--- src/rtl/clk_div_pkg.sv ---
// ============================================================================
// Module   : clk_div_pkg
// Brief    : Shared constants and helpers for the multi-channel clock divider.
// Revision : 1.0 - initial release
// ============================================================================
`default_nettype none

package clk_div_pkg;

  // Default counter width and reset half-period (125 MHz -> 1 Hz).
  localparam int CNT_W_DEF    = 32;
  localparam int DEF_HALF_DEF = 62500000;

  // Width of a channel index; a single channel still needs one select bit.
  function automatic int ch_idx_w(input int num_ch);
    return (num_ch > 1) ? $clog2(num_ch) : 1;
  endfunction

  // A zero half-period would never wrap, so it is stored as 1 (clk/2).
  // Operates on 64 bits so it serves any counter width up to 64.
  function automatic logic [63:0] half_clamp(input logic [63:0] half);
    return (half == 64'd0) ? 64'd1 : half;
  endfunction

endpackage

`default_nettype wire

--- src/rtl/clk_div_ch.sv ---
// ============================================================================
// Module   : clk_div_ch
// Brief    : One divider channel: counter, active/pending half-period,
//            50% duty divided clock and toggle tick.
//            Optional macro CLK_DIV_MULTI_SYNC_EN adds the sync_i input.
// Revision : 1.0 - initial release
// ============================================================================
`default_nettype none

module clk_div_ch
  import clk_div_pkg::*;
#(
  parameter int CNT_W    = CNT_W_DEF,
  parameter int DEF_HALF = DEF_HALF_DEF
) (
  input  logic             clk,
  input  logic             rst_n,
  input  logic             en_i,
  input  logic             wr_i,
  input  logic [CNT_W-1:0] wr_half_i,
`ifdef CLK_DIV_MULTI_SYNC_EN
  input  logic             sync_i,
`endif
  output logic             pend_o,
  output logic             clk_out_o,
  output logic             tick_o
);

  localparam logic [CNT_W-1:0] RST_HALF = CNT_W'(half_clamp(64'(DEF_HALF)));

  logic [CNT_W-1:0] cnt_q, cnt_d;
  logic [CNT_W-1:0] half_q, half_d;
  logic [CNT_W-1:0] pend_half_q, pend_half_d;
  logic             pend_q, pend_d;
  logic             clk_q, clk_d;
  logic             tick_q, tick_d;
  logic             w_wrap;
  logic             w_hold;
  logic             w_apply;

  // Terminal count of the active half-period.
  assign w_wrap = (cnt_q == (half_q - CNT_W'(1)));

  // Hold (counter and output cleared) when disabled or phase-aligned by sync.
`ifdef CLK_DIV_MULTI_SYNC_EN
  assign w_hold = !en_i || sync_i;
`else
  assign w_hold = !en_i;
`endif

  // A pending half-period only lands at a safe point so the output never glitches.
  assign w_apply = pend_q && (w_hold || w_wrap);

  // Next-state: count/toggle, pending apply, then capture of a new config write.
  always_comb begin
    cnt_d       = cnt_q + CNT_W'(1);
    clk_d       = clk_q;
    tick_d      = 1'b0;
    half_d      = half_q;
    pend_d      = pend_q;
    pend_half_d = pend_half_q;
    if (w_hold) begin
      cnt_d = '0;
      clk_d = 1'b0;
    end else if (w_wrap) begin
      cnt_d  = '0;
      clk_d  = !clk_q;
      tick_d = 1'b1;
    end
    if (w_apply) begin
      half_d = pend_half_q;
      pend_d = 1'b0;
    end
    // The top only grants a write while nothing is pending, so this never
    // collides with an apply on the same edge.
    if (wr_i) begin
      pend_half_d = wr_half_i;
      pend_d      = 1'b1;
    end
  end

  // Channel state register with asynchronous clear.
  always_ff @(posedge clk or negedge rst_n) begin
    if (!rst_n) begin
      cnt_q       <= '0;
      half_q      <= RST_HALF;
      pend_half_q <= RST_HALF;
      pend_q      <= 1'b0;
      clk_q       <= 1'b0;
      tick_q      <= 1'b0;
    end else begin
      cnt_q       <= cnt_d;
      half_q      <= half_d;
      pend_half_q <= pend_half_d;
      pend_q      <= pend_d;
      clk_q       <= clk_d;
      tick_q      <= tick_d;
    end
  end

  assign pend_o    = pend_q;
  assign clk_out_o = clk_q;
  assign tick_o    = tick_q;

endmodule

`default_nettype wire

--- src/rtl/clk_div_multi.sv ---
// ============================================================================
// Module   : clk_div_multi
// Brief    : Parametrised multi-channel clock divider / tick generator with a
//            shared valid/ready configuration port.
//            Optional macro CLK_DIV_MULTI_SYNC_EN adds the sync input that
//            phase-aligns all enabled channels.
// Revision : 1.0 - initial release
// ============================================================================
`default_nettype none

module clk_div_multi
  import clk_div_pkg::*;
#(
  parameter  int NUM_CH   = 4,
  parameter  int CNT_W    = CNT_W_DEF,
  parameter  int DEF_HALF = DEF_HALF_DEF,
  localparam int CH_W     = ch_idx_w(NUM_CH)
) (
  input  logic              clk,
  input  logic              rst_n,
  input  logic [NUM_CH-1:0] ch_en,
  input  logic              cfg_valid,
  output logic              cfg_ready,
  input  logic [CH_W-1:0]   cfg_ch,
  input  logic [CNT_W-1:0]  cfg_half,
`ifdef CLK_DIV_MULTI_SYNC_EN
  input  logic              sync,
`endif
  output logic [NUM_CH-1:0] clk_out,
  output logic [NUM_CH-1:0] tick
);

  logic [NUM_CH-1:0] w_pend;
  logic [NUM_CH-1:0] w_wr;
  logic [CNT_W-1:0]  w_half;

  // Clamp once here so every channel stores a legal half-period.
  assign w_half = CNT_W'(half_clamp(64'(cfg_half)));

  // Ready follows the addressed channel's pending flag; an index beyond the
  // last channel is always accepted and simply matches no channel.
  always_comb begin
    cfg_ready = 1'b1;
    w_wr      = '0;
    for (int i = 0; i < NUM_CH; i++) begin
      if (cfg_ch == CH_W'(i)) begin
        cfg_ready = !w_pend[i];
      end
    end
    for (int i = 0; i < NUM_CH; i++) begin
      w_wr[i] = cfg_valid && cfg_ready && (cfg_ch == CH_W'(i));
    end
  end

  for (genvar g = 0; g < NUM_CH; g++) begin : g_ch
    clk_div_ch #(
      .CNT_W    (CNT_W),
      .DEF_HALF (DEF_HALF)
    ) u_ch (
      .clk       (clk),
      .rst_n     (rst_n),
      .en_i      (ch_en[g]),
      .wr_i      (w_wr[g]),
      .wr_half_i (w_half),
`ifdef CLK_DIV_MULTI_SYNC_EN
      .sync_i    (sync),
`endif
      .pend_o    (w_pend[g]),
      .clk_out_o (clk_out[g]),
      .tick_o    (tick[g])
    );
  end

endmodule

`default_nettype wire
--- config.mk ---
export PLATFORM = ihp-sg13g2
export DESIGN_NAME = clk_div_multi
export DESIGN_NICKNAME = d
export VERILOG_FILES = /design/src/rtl/clk_div_pkg.sv /design/src/rtl/clk_div_ch.sv /design/src/rtl/clk_div_multi.sv
export SDC_FILE = /design/constraint.sdc
export NUM_CORES = 1
export LEC_CHECK = 0
export ABC_AREA = 1
export BUFFER_PORTS_ARGS = -buffer_cell sg13g2_buf_2
export CAP_MARGIN = 30
export CORE_MARGIN = 17
export CORE_UTILIZATION = 30
export DETAILED_ROUTE_END_ITERATION = 10
export GPL_TIMING_DRIVEN = 0
export MAX_ROUTING_LAYER = Metal4
export PLACE_DENSITY = 0.52
export SETUP_SLACK_MARGIN = 0.05
export SYNTH_ARGS = -nofsm -noshare
export SYNTH_HDL_FRONTEND = slang
export SYNTH_SLANG_ARGS = --single-unit
export TNS_END_PERCENT = 50
--- constraint.sdc ---
create_clock -name clk -period 3.3 [get_ports clk]
set_input_delay 0.33 -clock clk [delete_from_list [all_inputs] [get_ports clk]]
set_output_delay 0.33 -clock clk [all_outputs]
set_load 0.005 [all_outputs]
; ---- After elaboration in Yosys (flattened, before gate mapping)
; Index checks and enable logic that the tools add are counted.
[totals]
ff_bits = 396
input_bits = 41
wordCells = 111
[op_classes]
add_sub_neg = 8
eq_ne = 11
muxes = 37
n_reduce_logical = 31
[op_table]
columns = operator, count
row1 = 32-bit two-way mux, 9
row2 = "32-bit by 1-bit adder with 32-bit output, second input constant", 4
row3 = 32-bit == test, 4
row4 = "32-bit by 1-bit subtractor with 32-bit output, second input constant", 4
row5 = 32-bit zero test, 1
row6 = 1-bit two-way mux, 28
row7 = 1-bit zero test, 12
row8 = 1-bit logical AND, 9
row9 = "2-bit by 1-bit inequality test with 1-bit output, second input constant", 4
row10 = 2-bit nonzero test, 4
row11 = "2-bit == test, second input constant", 2
row12 = 1-bit logical OR, 4
row13 = "2-bit by 1-bit == test with 1-bit output, second input constant", 1
row14 = 2-bit zero test, 1

; ---- Longest topological paths before layout
; Gate-level depths: netlist of run 1.
[depth]
depth_word = 8
depth_mapped = 36
mapped_depth_nobuf = 36

; ---- By module
; Synthesis of run 1 repeated with hierarchy kept, for this count alone.
[unflattened]
cells_unflattened = 2435
area_unflattened_um2 = 38643.1
[by_module_without_submodules]
columns = mod, n_inst, cells_per_inst, area_per_inst_um2
row1 = clk_div_ch, 4, 591, 9531.0
row2 = clk_div_multi, 1, 71, 518.9

; ---- Least setup slack after synthesis of run 1
; No wires, ideal clock.
[synth_path]
path_kind = register to register
start = register g_ch[1].u_ch.half_q[0]
end = register g_ch[1].u_ch.half_q[26]
setup_time_ps = 118
t_arrival_ps = 2803
t_required_ps = 3182
slack_ps = 378
stages_incl_launch_ff = 26
path_cell_list = dfrbpq_1 > buf_16 > nor2_2 > nand4_1 > nor3_2 > nand4_1 > nor3_2 > nand4_1 > nor3_2 > nand4_1 > nor3_2 > nand4_1 > nor3_2 > nand4_1 > buf_4 > o21ai_1 > nand2_2 > nand2_2 > nand3_1 > nand2_2 > buf_8 > nand2_2 > buf_8 > buf_16 > nand2_2 > nand2_2
[synth_via]
elab_chain_cells = 4
[synth_lines]
columns = element, line
row1 = start: declaration, clk_div_ch.sv:32  ; logic [CNT_W-1:0] half_q, half_d;
row2 = start signal: assignment, clk_div_ch.sv:93  ; half_q <= half_d;
row3 = 32-bit by 1-bit subtractor with 32-bit output, clk_div_ch.sv:42  ; assign w_wrap = (cnt_q == (half_q - CNT_W'(1)));
row4 = 32-bit == test, clk_div_ch.sv:42
row5 = 1-bit logical OR, clk_div_ch.sv:52  ; assign w_apply = pend_q && (w_hold || w_wrap);
row6 = 1-bit logical AND, clk_div_ch.sv:52
; Every way passes these cells.
; A chain may end at the register's enable or synchronous reset.

; ---- Final worst setup path of run 1
[layout_path]
start = register g_ch[2].u_ch.half_q[2]
end = register g_ch[2].u_ch.half_q[24]
[layout_via]
elab_chain_cells = 4
[layout_lines]
columns = element, line
row1 = start: declaration, clk_div_ch.sv:32
row2 = start signal: assignment, clk_div_ch.sv:93
row3 = 32-bit by 1-bit subtractor with 32-bit output, clk_div_ch.sv:42
row4 = 32-bit == test, clk_div_ch.sv:42
row5 = 1-bit logical OR, clk_div_ch.sv:52
row6 = 1-bit logical AND, clk_div_ch.sv:52
; Every way passes these cells.

==> results.md, run 1 <==
* Status: finished, violations left
* Failing checks: negative setup slack
* Startpoint types: flip-flop
* Yosys top cell by area: dfrbpq_1
* Wire length per cell at 26.4 um
* Final Setup Violations at 15
* Fraction of layout cells with a size suffix above 1 at 22.3%
* YS warnings at 1
* # DRC at 0
* IO Port Bufs at 34
* Root Driver: buf_16
* Gr ovfl total at 0
* Hold_sp: ch_en[0]
* Netlist cell types at 28
* Post-layout min period at 3.33 ns
* Post-DR vias/cell at 5.76
* Placed Instances at 2699
* Synthesized flop and latch total at 396
* Post-synthesis sequential area ratio at 51.3%
* Cells after Synth at 2516
* Unrepaired setup endpoints after global routing: true
* Cell Pwr Density at 322 nW/um2
* GRT Util Overall at 9.03%
* Number of diodes at 0
* Initial antenna violation count at 0
* Crit. Startpoint: g_ch[2].u_ch.half_q[2]
* Crit-path max FO at 8
* Synthesized cell area at 37800 um2
* Area grow syn2layout at 23.1%
* DP Wirelength at 55.7 mm
* Fin. max-slew vios at 0
* # clock sinks at 396
* First-pass GRT wire length at 118 mm
* Die area at 151000 um2
* # fillers at 7912
* VDD IR max at 30900 uV
* Hold Buf Count CTS at 0
* Max transition margin at 81.2%
* Synth area leaders: dfrbpq_1, nand2_1, nor2_1
* Gp weighted congestion at 0.605
* Pleak at 5170 nW
* # IOs at 50
* Pre-antenna DRT Iters at 5
* Largest net degree at the start of global routing at 9
* Reg clk slew, reported paths at 0.03 ns
* Max-fanout violation count at 0
* Syn Nets at 2557
* H-tree depth at 3
* Fin. Hold Viols at 0
* Total CTS buffers at 59
* CP required at 3.47 ns
* Reg-to-Reg Start: g_ch[2].u_ch.half_q[2]
* Endpoint type of the worst setup path: flip-flop
* Die Wd at 389 um
* Post-Layout Cell Count at 2919
* CP max-delay cell: dfrbpq_1
* Top-area cell type share of the netlist area at 51.3%
* Worst-case clock buffer depth at 3
* Tapcell Cnt at 0
* Vias in the first global route at 17600
* Hold Crit Class: in2reg
* Setup TNS at -0.222 ns
* CTS tree: done
* Vert. Die Dim at 389 um
* Final Cycle Share at 101%
* Final nets at 2955
* Synth Area per Inst at 15.0 um2
* Setup Crit Path Kind: reg2reg
* Final worst slack at -0.0295 ns
* CP Data Arrival Time at 3.50 ns
* Core Area at 125000 um2
* Routed WL at 77.2 mm
* Number of DRC markers in iteration 0 at 648
* Starting Density at 30.3%
* PnR Total Power at 15.0 mW
* Achievable frequency at 300 MHz
* Vias at 16800
* Max cap viols at 0
* Clock Latency Late Sink at 0.29 ns
* Final worst clock skew at 0.00751 ns
* Slowest stage delay, CP at 0.20 ns
* FP Rows at 93
* ANT nets after route at 0
* Worst-Margin Slew at 0.472 ns
-- state kept, by name, indices dropped and copies added (netlist names) --
| register | count |
|---|---|
| g_ch.u_ch.half_q | 128 |
| g_ch.u_ch.clk_out_o | 4 |
| g_ch.u_ch.tick_o | 4 |
| g_ch.u_ch.pend_half_q | 128 |
| g_ch.u_ch.cnt_q | 128 |
| g_ch.u_ch.pend_o | 4 |
-- cells in the mapped netlist, drive strengths merged --
master and number:
nor2 361, nor4 7, a22oi 1, nand3 236, nand2b 22, xor2 28, buf 151, nor3 159
nor2b 17, nand4 24, dfrbpq 396, mux2 4, o21ai 14, a221oi 1, a21oi 130, inv 242
and2 1, nand3b 4, nand2 638, xnor2 80
-- stage by stage --
stage               utilization (%)  area (um2)  setup WS, ns  hold slack, ns
floorplan                         -       37800         0.378           0.256
global placement               30.6       38100         -2.26           0.272
detailed placement             31.4       39200        -0.641           0.276
CTS                            36.4       45400        -0.103           0.171
global route                   37.3       46500        -0.365           0.175
finish                         37.3       46500       -0.0295           0.216
-- final cells by class --
type	instances	area, um2	share of cell area [%]
multi-input combinational	1727	16400	35.2
sequential	396	19400	41.7
buffer	145	2310	4.96
timing repair buffer	343	4160	8.94
clock inverter	1	10.9	0.0234
clock buffer	65	2950	6.34
inverter	242	1320	2.85
-- report_power, final --
| part | switching, mW | total (mW) | internal, mW |
|---|---|---|---|
| Sequential | 0.473 | 8.24 | 7.76 |
| Combinational | 1.27 | 2.39 | 1.13 |
| Clock | 1.50 | 4.37 | 2.86 |
| Total | 3.24 | 15.0 | 11.8 |
-- what timing repair did --
action / 4_1_cts / 5_1_grt
endpoints found under the setup margin: 260 / 268
setup buffers: 141 / 52
resized for setup: 287 / 170
pin swaps: 88 / 129
-- cell usage in the layout (no fill, tap or decap), types with 14 or more instances in the layout --
master	instances
xnor2_1	80
o21ai_1	14
nand2b_1	22
nand2_2	216
nor3_1	59
dfrbpq_1	387
nand3_1	236
nor3_2	100
inv_1	238
xor2_1	28
buf_8	43
nor2_1	286
buf_2	63
buf_1	316
a21oi_1	130
nand4_1	24
nand2_1	422
nor2_2	75
buf_16	118
-- routing by layer --
layer | wire length, um | track usage, %
Metal5 | 0 | -
Metal4 | 1490 | 0.182
Metal3 | 36700 | 11.4
Metal2 | 39000 | 14.9
-- kinds of logic (layout without fill, tap and decap cells) --
| group | count (synthesis) | in the layout | synth area share [%] |
|---|---|---|---|
| multiplexers | 4 | 4 | 0.192 |
| buffers and inverters | 393 | 796 | 8.29 |
| XOR/XNOR | 108 | 108 | 4.15 |
| AND/OR/NAND/NOR | 1469 | 1469 | 32.5 |
| flip-flops | 396 | 396 | 51.3 |
| AO/OA/AOI/OAI | 146 | 146 | 3.52 |
-- final timing paths --
kind                                               endpoint  slack (ns)  cells after the start
worst max-delay path                g_ch[2].u_ch.half_q[24]       -0.03                     37
worst min-delay path                    g_ch[0].u_ch.tick_o        0.22                      2
worst max register to register      g_ch[2].u_ch.half_q[24]       -0.03                     37
worst min register to register        g_ch[0].u_ch.cnt_q[0]        0.28                      1
max in group asynchronous       g_ch[1].u_ch.pend_half_q[7]        1.65                      6
min in group asynchronous            g_ch[3].u_ch.cnt_q[31]        0.75                      3
-- critical path, delay by kind of cell, from the launching register on --
family | cells | cell delay, ns
DFF | 1 | 0.20
buffers and inverters | 13 | 1.11
and+or+nand+nor | 24 | 1.88
Power figures use the tool's default switching activity.
==> run 2, diff against run 1 <==
--- a/config.mk
+++ b/config.mk
@@ -8,6 +8,7 @@
 export ABC_AREA = 1
 export BUFFER_PORTS_ARGS = -buffer_cell sg13g2_buf_2
 export CAP_MARGIN = 30
+export CORE_ASPECT_RATIO = 1.5
 export CORE_MARGIN = 17
 export CORE_UTILIZATION = 30
 export DETAILED_ROUTE_END_ITERATION = 10
==> run 2 against run 1 <==
The run still ends with negative setup slack unresolved. Wire length about the same. Sequential power rose by 0.5%. Design area increased by 0.54%. Clock skew is essentially flat. Non-clock buffer count is 4 lower. Worst setup slack improved by 0.025 ns.
==> results.md, run 2 (synthesized netlist as in run 1, its figures left out) <==
* VDD IR max at 6310 uV
* Final Cell Area at 46800 um2
* Final core occ at 37.5%
* CP required at 3.47 ns
* Status: finished, violations left
* Worst-Margin Slew at 0.374 ns
* Routed WL at 77.1 mm
* First-pass GRT wire length at 118 mm
* Most frequent cells in the layout: nand2_1, dfrbpq_1, buf_1
* Die Wd at 324 um
* Post-layout min period at 3.30 ns
* Largest registers: g_ch.u_ch.cnt_q (128), g_ch.u_ch.half_q (128), g_ch.u_ch.pend_half_q (128)
* Vias in the first global route at 17300
* Fin. Hold Viols at 0
* Core Area at 125000 um2
* Setup TNS at -0.00447 ns
* Starting Density at 30.3%
* Crit-path max FO at 8
* GRT Util Overall at 8.92%
* H-tree depth at 3
* Max-fanout violation count at 0
* Vias at 16900
* Number of diodes at 0
* Post-Place Worst Slack at -0.650 ns
* IO Port Bufs at 34
* Final Setup Violations at 1
* Pre-antenna DRT Iters at 5
* Fraction of layout cells with a size suffix above 1 at 23.7%
* Total CTS buffers at 59
* Final Cycle Share at 100%
* Initial antenna violation count at 1
* # DRC at 0
* Final worst clock skew at 0.00728 ns
* CP max-delay cell: dfrbpq_2
* Achievable frequency at 303 MHz
* Area grow syn2layout at 23.7%
* CTS tree: done
* Crit. Startpoint: g_ch[2].u_ch.half_q[1]
* Gp weighted congestion at 0.580
* Startpoint types: flip-flop
* Gr ovfl total at 0
* Reg2Reg Setup Slack at -0.004 ns
* Tapcell Cnt at 0
* Endpoint type of the worst setup path: flip-flop
* DP Wirelength at 56.5 mm
* Placed Area at 39200 um2
* Die area at 152000 um2
* # IOs at 50
* Most common cell after layout, fill and taps aside: nand2_1
* Wire length per cell at 26.5 um
* Reg-to-Reg Start: g_ch[2].u_ch.half_q[1]
* R2R cell count at 34
* Vert. Die Dim at 469 um
* Cell Pwr Density at 322 nW/um2
* FP Rows at 114
* Failing checks: negative setup slack
* Fin. max-slew vios at 0
* Crit path capture: g_ch[2].u_ch.half_q[21]
* Clock Latency Late Sink at 0.29 ns
* Post-DR vias/cell at 5.79
* Setup Crit Path Kind: reg2reg
* CP Data Arrival Time at 3.47 ns
* Unrepaired setup endpoints after global routing: true
* Max transition margin at 85.1%
* Root Driver: buf_16
* Slowest stage delay, CP at 0.19 ns
* Reg clk slew, reported paths at 0.03 ns
* Largest net degree at the start of global routing at 9
* CP most frequent cell: nand3_1
* Hold Buf Count CTS at 0
* Pleak at 5160 nW
* Worst-case clock buffer depth at 3
* Final nets at 2951
* Max cap viols at 0
* Final worst slack at -0.00447 ns
* # clock sinks at 396
* FF-to-FF End: g_ch[2].u_ch.half_q[21]
* ANT nets after route at 0
* Hold Crit Class: in2reg
* Number of DRC markers in iteration 0 at 750
==> run 2: cell count changes in the layout (fill, tap and decap cells not counted), moves of 4 or more <==
cell     before  now
buf_1       316  302
nor2_2       75   84
nor2_1      286  277
buf_16      118  122
nand2_2     216  237
buf_2        63   70
nand2_1     422  401
==> run 2: repair_timing <==
| action | 4_1_cts | 5_1_grt |
|---|---|---|
| endpoints found under the setup margin | 263 | 268 |
| pin swaps | 101 | 148 |
| gates resized for setup | 230 | 280 |
| setup buffers | 112 | 69 |
==> run 2: final cells by class <==
type / count / area, um2
plain buffers: 148 / 2440
clock buffers: 65 / 2950
clock inverters: 1 / 10.9
fillers: 7961 / 77900
inverters: 242 / 1320
multi-input cells: 1727 / 16500
flip-flops and latches: 396 / 19400
repair buffers: 336 / 4170
==> run 2: critical path, delay by kind of cell, from the launching register on <==
| family | cells | cell delay, ns |
|---|---|---|
| AND/OR/NAND/NOR | 20 | 1.95 |
| buffers and inverters | 12 | 0.87 |
| flip-flops | 1 | 0.19 |
| XOR/XNOR | 2 | 0.17 |
==> run 2: worst min path at each step <==
stage / slack (ns) / depth (start not counted) / endpoint / from
6_report: 0.22 / 2 / g_ch[0].u_ch.tick_o / ch_en[0]
3_3_place_gp: 0.28 / 1 / g_ch[0].u_ch.cnt_q[0] / g_ch[0].u_ch.cnt_q[0]
5_1_grt: 0.14 / 2 / g_ch[0].u_ch.tick_o / ch_en[0]
4_1_cts: 0.15 / 2 / g_ch[0].u_ch.tick_o / ch_en[0]
2_1_floorplan: 0.26 / 1 / g_ch[1].u_ch.cnt_q[0] / g_ch[1].u_ch.cnt_q[0]
3_5_place_dp: 0.28 / 1 / g_ch[0].u_ch.cnt_q[0] / g_ch[0].u_ch.cnt_q[0]
==> run 2: layer usage <==
metal / routed length (um) / vias to the layer above / share of wire [%] / global-route usage, %
Metal1: - / 9099 / - / -
Metal2: 43700 / 7589 / 57 / 16.4
Metal3: 32400 / 177 / 42 / 10.1
Metal4: 1080 / 0 / 1.4 / 0.0164
Metal5: 0 / - / 0 / -
==> run 2: metrics by stage <==
| stage | instances | power (mW) | hold WS, ns |
|---|---|---|---|
| global placement | 2550 | 10.3 | 0.277 |
| finish | 2915 | 15.0 | 0.216 |
| detailed placement | 2698 | 10.3 | 0.278 |
| global route | 2915 | 15.6 | 0.140 |
| floorplan | 2516 | 9.71 | 0.256 |
| CTS | 2871 | 14.8 | 0.146 |
==> run 2: report_power, final <==
part / internal (mW) / switching, mW
clock network: 2.86 / 1.50
logic: 1.14 / 1.26
registers: 7.77 / 0.511
==> run 3, diff against run 2 <==
--- a/config.mk
+++ b/config.mk
@@ -16,6 +16,7 @@
 export MAX_ROUTING_LAYER = Metal4
 export PLACE_DENSITY = 0.52
 export SETUP_SLACK_MARGIN = 0.05
+export SKIP_LAST_GASP = 1
 export SYNTH_ARGS = -nofsm -noshare
 export SYNTH_HDL_FRONTEND = slang
 export SYNTH_SLANG_ARGS = --single-unit
==> run 3 against run 2 <==
The flow now finishes without violations. Wire length fell by 0.47%. Worst hold slack got worse by 0.0013 ns. Clock skew fell by 0.00051 ns. First-iteration DRC count fell by 1.3%. Flip-flop and latch count did not move. Register-to-register slack improved by 0.03 ns. Clock power barely moved. Combinational power barely moved. Die area did not move. Worst setup slack improved by 0.034 ns. Largest power group unchanged. Via count barely moved.
==> results.md, run 3 (synthesized netlist as in run 1, its figures left out) <==
* Status: finished clean
* Final worst slack at 0.0290 ns
* Die Wd at 324 um
* Hold Crit Class: in2reg
* CP required at 3.47 ns
* Placed Area at 39200 um2
* # IOs at 50
* Final Cell Area at 46400 um2
* Most common cell after layout, fill and taps aside: nand2_1
* IO Port Bufs at 34
* Setup Crit Path Kind: reg2reg
* Wire length per cell at 26.3 um
* # DRC at 0
* Routed WL at 76.8 mm
* Most frequent cells in the layout: nand2_1, dfrbpq_1, buf_1
* Buffer and inverter count on the worst path at 12
* Fraction of layout cells with a size suffix above 1 at 21.6%
* Unrepaired setup endpoints after global routing: true
* Max transition margin at 83.8%
* Final nets at 2956
* VDD IR max at 6330 uV
* Tapcell Cnt at 0
* Endpoint type of the worst setup path: flip-flop
* # clock sinks at 396
* Root Driver: buf_16
* CP most frequent cell: nand3_1
* Crit-path max FO at 8
* Final worst clock skew at 0.00677 ns
* CTS tree: done
* PnR Total Power at 15.0 mW
* Total CTS buffers at 59
* H-tree depth at 3
* First-pass GRT wire length at 118 mm
* Gr ovfl total at 0
* Achievable frequency at 306 MHz
* Startpoint types: flip-flop
* Largest registers: g_ch.u_ch.cnt_q (128), g_ch.u_ch.half_q (128), g_ch.u_ch.pend_half_q (128)
* Cell Pwr Density at 324 nW/um2
* Pleak at 5180 nW
* GRT Util Overall at 8.92%
* Final Setup Violations at 0
* Fin. max-slew vios at 0
* Number of diodes at 0
* Largest net degree at the start of global routing at 9
* Placed Instances at 2698
* Number of DRC markers in iteration 0 at 740
* CP max-delay cell: dfrbpq_2
* Vias in the first global route at 17300
* Core Area at 125000 um2
* Setup TNS at 0 ns
* Fin. Hold Viols at 0
* Max cap viols at 0
* Gp weighted congestion at 0.580
* Pre-antenna DRT Iters at 7
* ANT nets after route at 0
* DP Wirelength at 56.5 mm
* Hold Buf Count CTS at 0
* Area grow syn2layout at 22.6%
* Vias at 16900
* # fillers at 7983
* Initial antenna violation count at 1
* Reg clk slew, reported paths at 0.03 ns
* Worst-case clock buffer depth at 3
* Worst path top cell family by delay: simple AND/OR/NAND/NOR gates
* Post-DR vias/cell at 5.78
* Post-Layout Cell Count at 2920
* Die area at 152000 um2
* Post-Place Worst Slack at -0.650 ns
* Clock Latency Late Sink at 0.29 ns
* Final Cycle Share at 99.1%
* Worst-Margin Slew at 0.407 ns
* Post-layout min period at 3.27 ns
* CP Data Arrival Time at 3.44 ns
* Max-fanout violation count at 0
* Starting Density at 30.3%
* Slowest stage delay, CP at 0.19 ns
* Vert. Die Dim at 469 um
* FP Rows at 114
run 3: cell types whose count changed in the layout (fill, tap and decap cells not counted), moves of 12 or more:
cell,before,now
nor3_2,100,74
buf_8,44,32
buf_1,302,315
nor3_1,59,85
nand2_1,401,422
nand2_2,237,216
run 3: final cells by class:
class / instances / area (um2) / area share [%]
Sequential cell: 396 / 19400 / 41.9
Multi-Input combinational cell: 1727 / 16200 / 34.9
Timing Repair Buffer: 341 / 4000 / 8.63
Clock buffer: 65 / 2950 / 6.36
Buffer: 148 / 2470 / 5.33
Inverter: 242 / 1320 / 2.85
Clock inverter: 1 / 10.9 / 0.0235
run 3: path summary, 6_finish.rpt:
path / from / end / slack, ns / cells past startpoint
min: ch_en[0] / g_ch[0].u_ch.tick_o / 0.21 / 2
min reg2reg: g_ch[1].u_ch.half_q[16] / g_ch[1].u_ch.half_q[16] / 0.29 / 2
max: g_ch[2].u_ch.half_q[1] / g_ch[2].u_ch.half_q[21] / 0.03 / 34
max reg2reg: g_ch[2].u_ch.half_q[1] / g_ch[2].u_ch.half_q[21] / 0.03 / 34
max in group asynchronous: rst_n / g_ch[2].u_ch.half_q[14] / 1.71 / 6
min in group asynchronous: rst_n / g_ch[1].u_ch.pend_half_q[20] / 0.68 / 3
run 3: timing repair:
item / CTS / global route
endpoints found under the setup margin: 263 / 268
gates resized for setup: 185 / 247
setup buffers: 112 / 75
endpoints found under the hold margin: 0 / 0
pin swaps: 84 / 133
run 3: routing by layer:
| metal | wire, um | track usage (%) |
|---|---|---|
| Metal2 | 43400 | 16.4 |
| Metal3 | 32300 | 10.1 |
| Metal4 | 1100 | 0.0164 |
| Metal5 | 0 | - |
run 3: where the power goes:
part	switching (mW)	internal, mW
logic	1.25	1.12
clock network	1.49	2.86
registers	0.506	7.77
run 3: through the flow:
step / hold WS, ns / util [%]
2_1_floorplan: 0.256 / -
3_3_place_gp: 0.277 / 30.6
3_5_place_dp: 0.278 / 31.4
4_1_cts: 0.146 / 35.5
5_1_grt: 0.140 / 37.2
6_report: 0.214 / 37.2
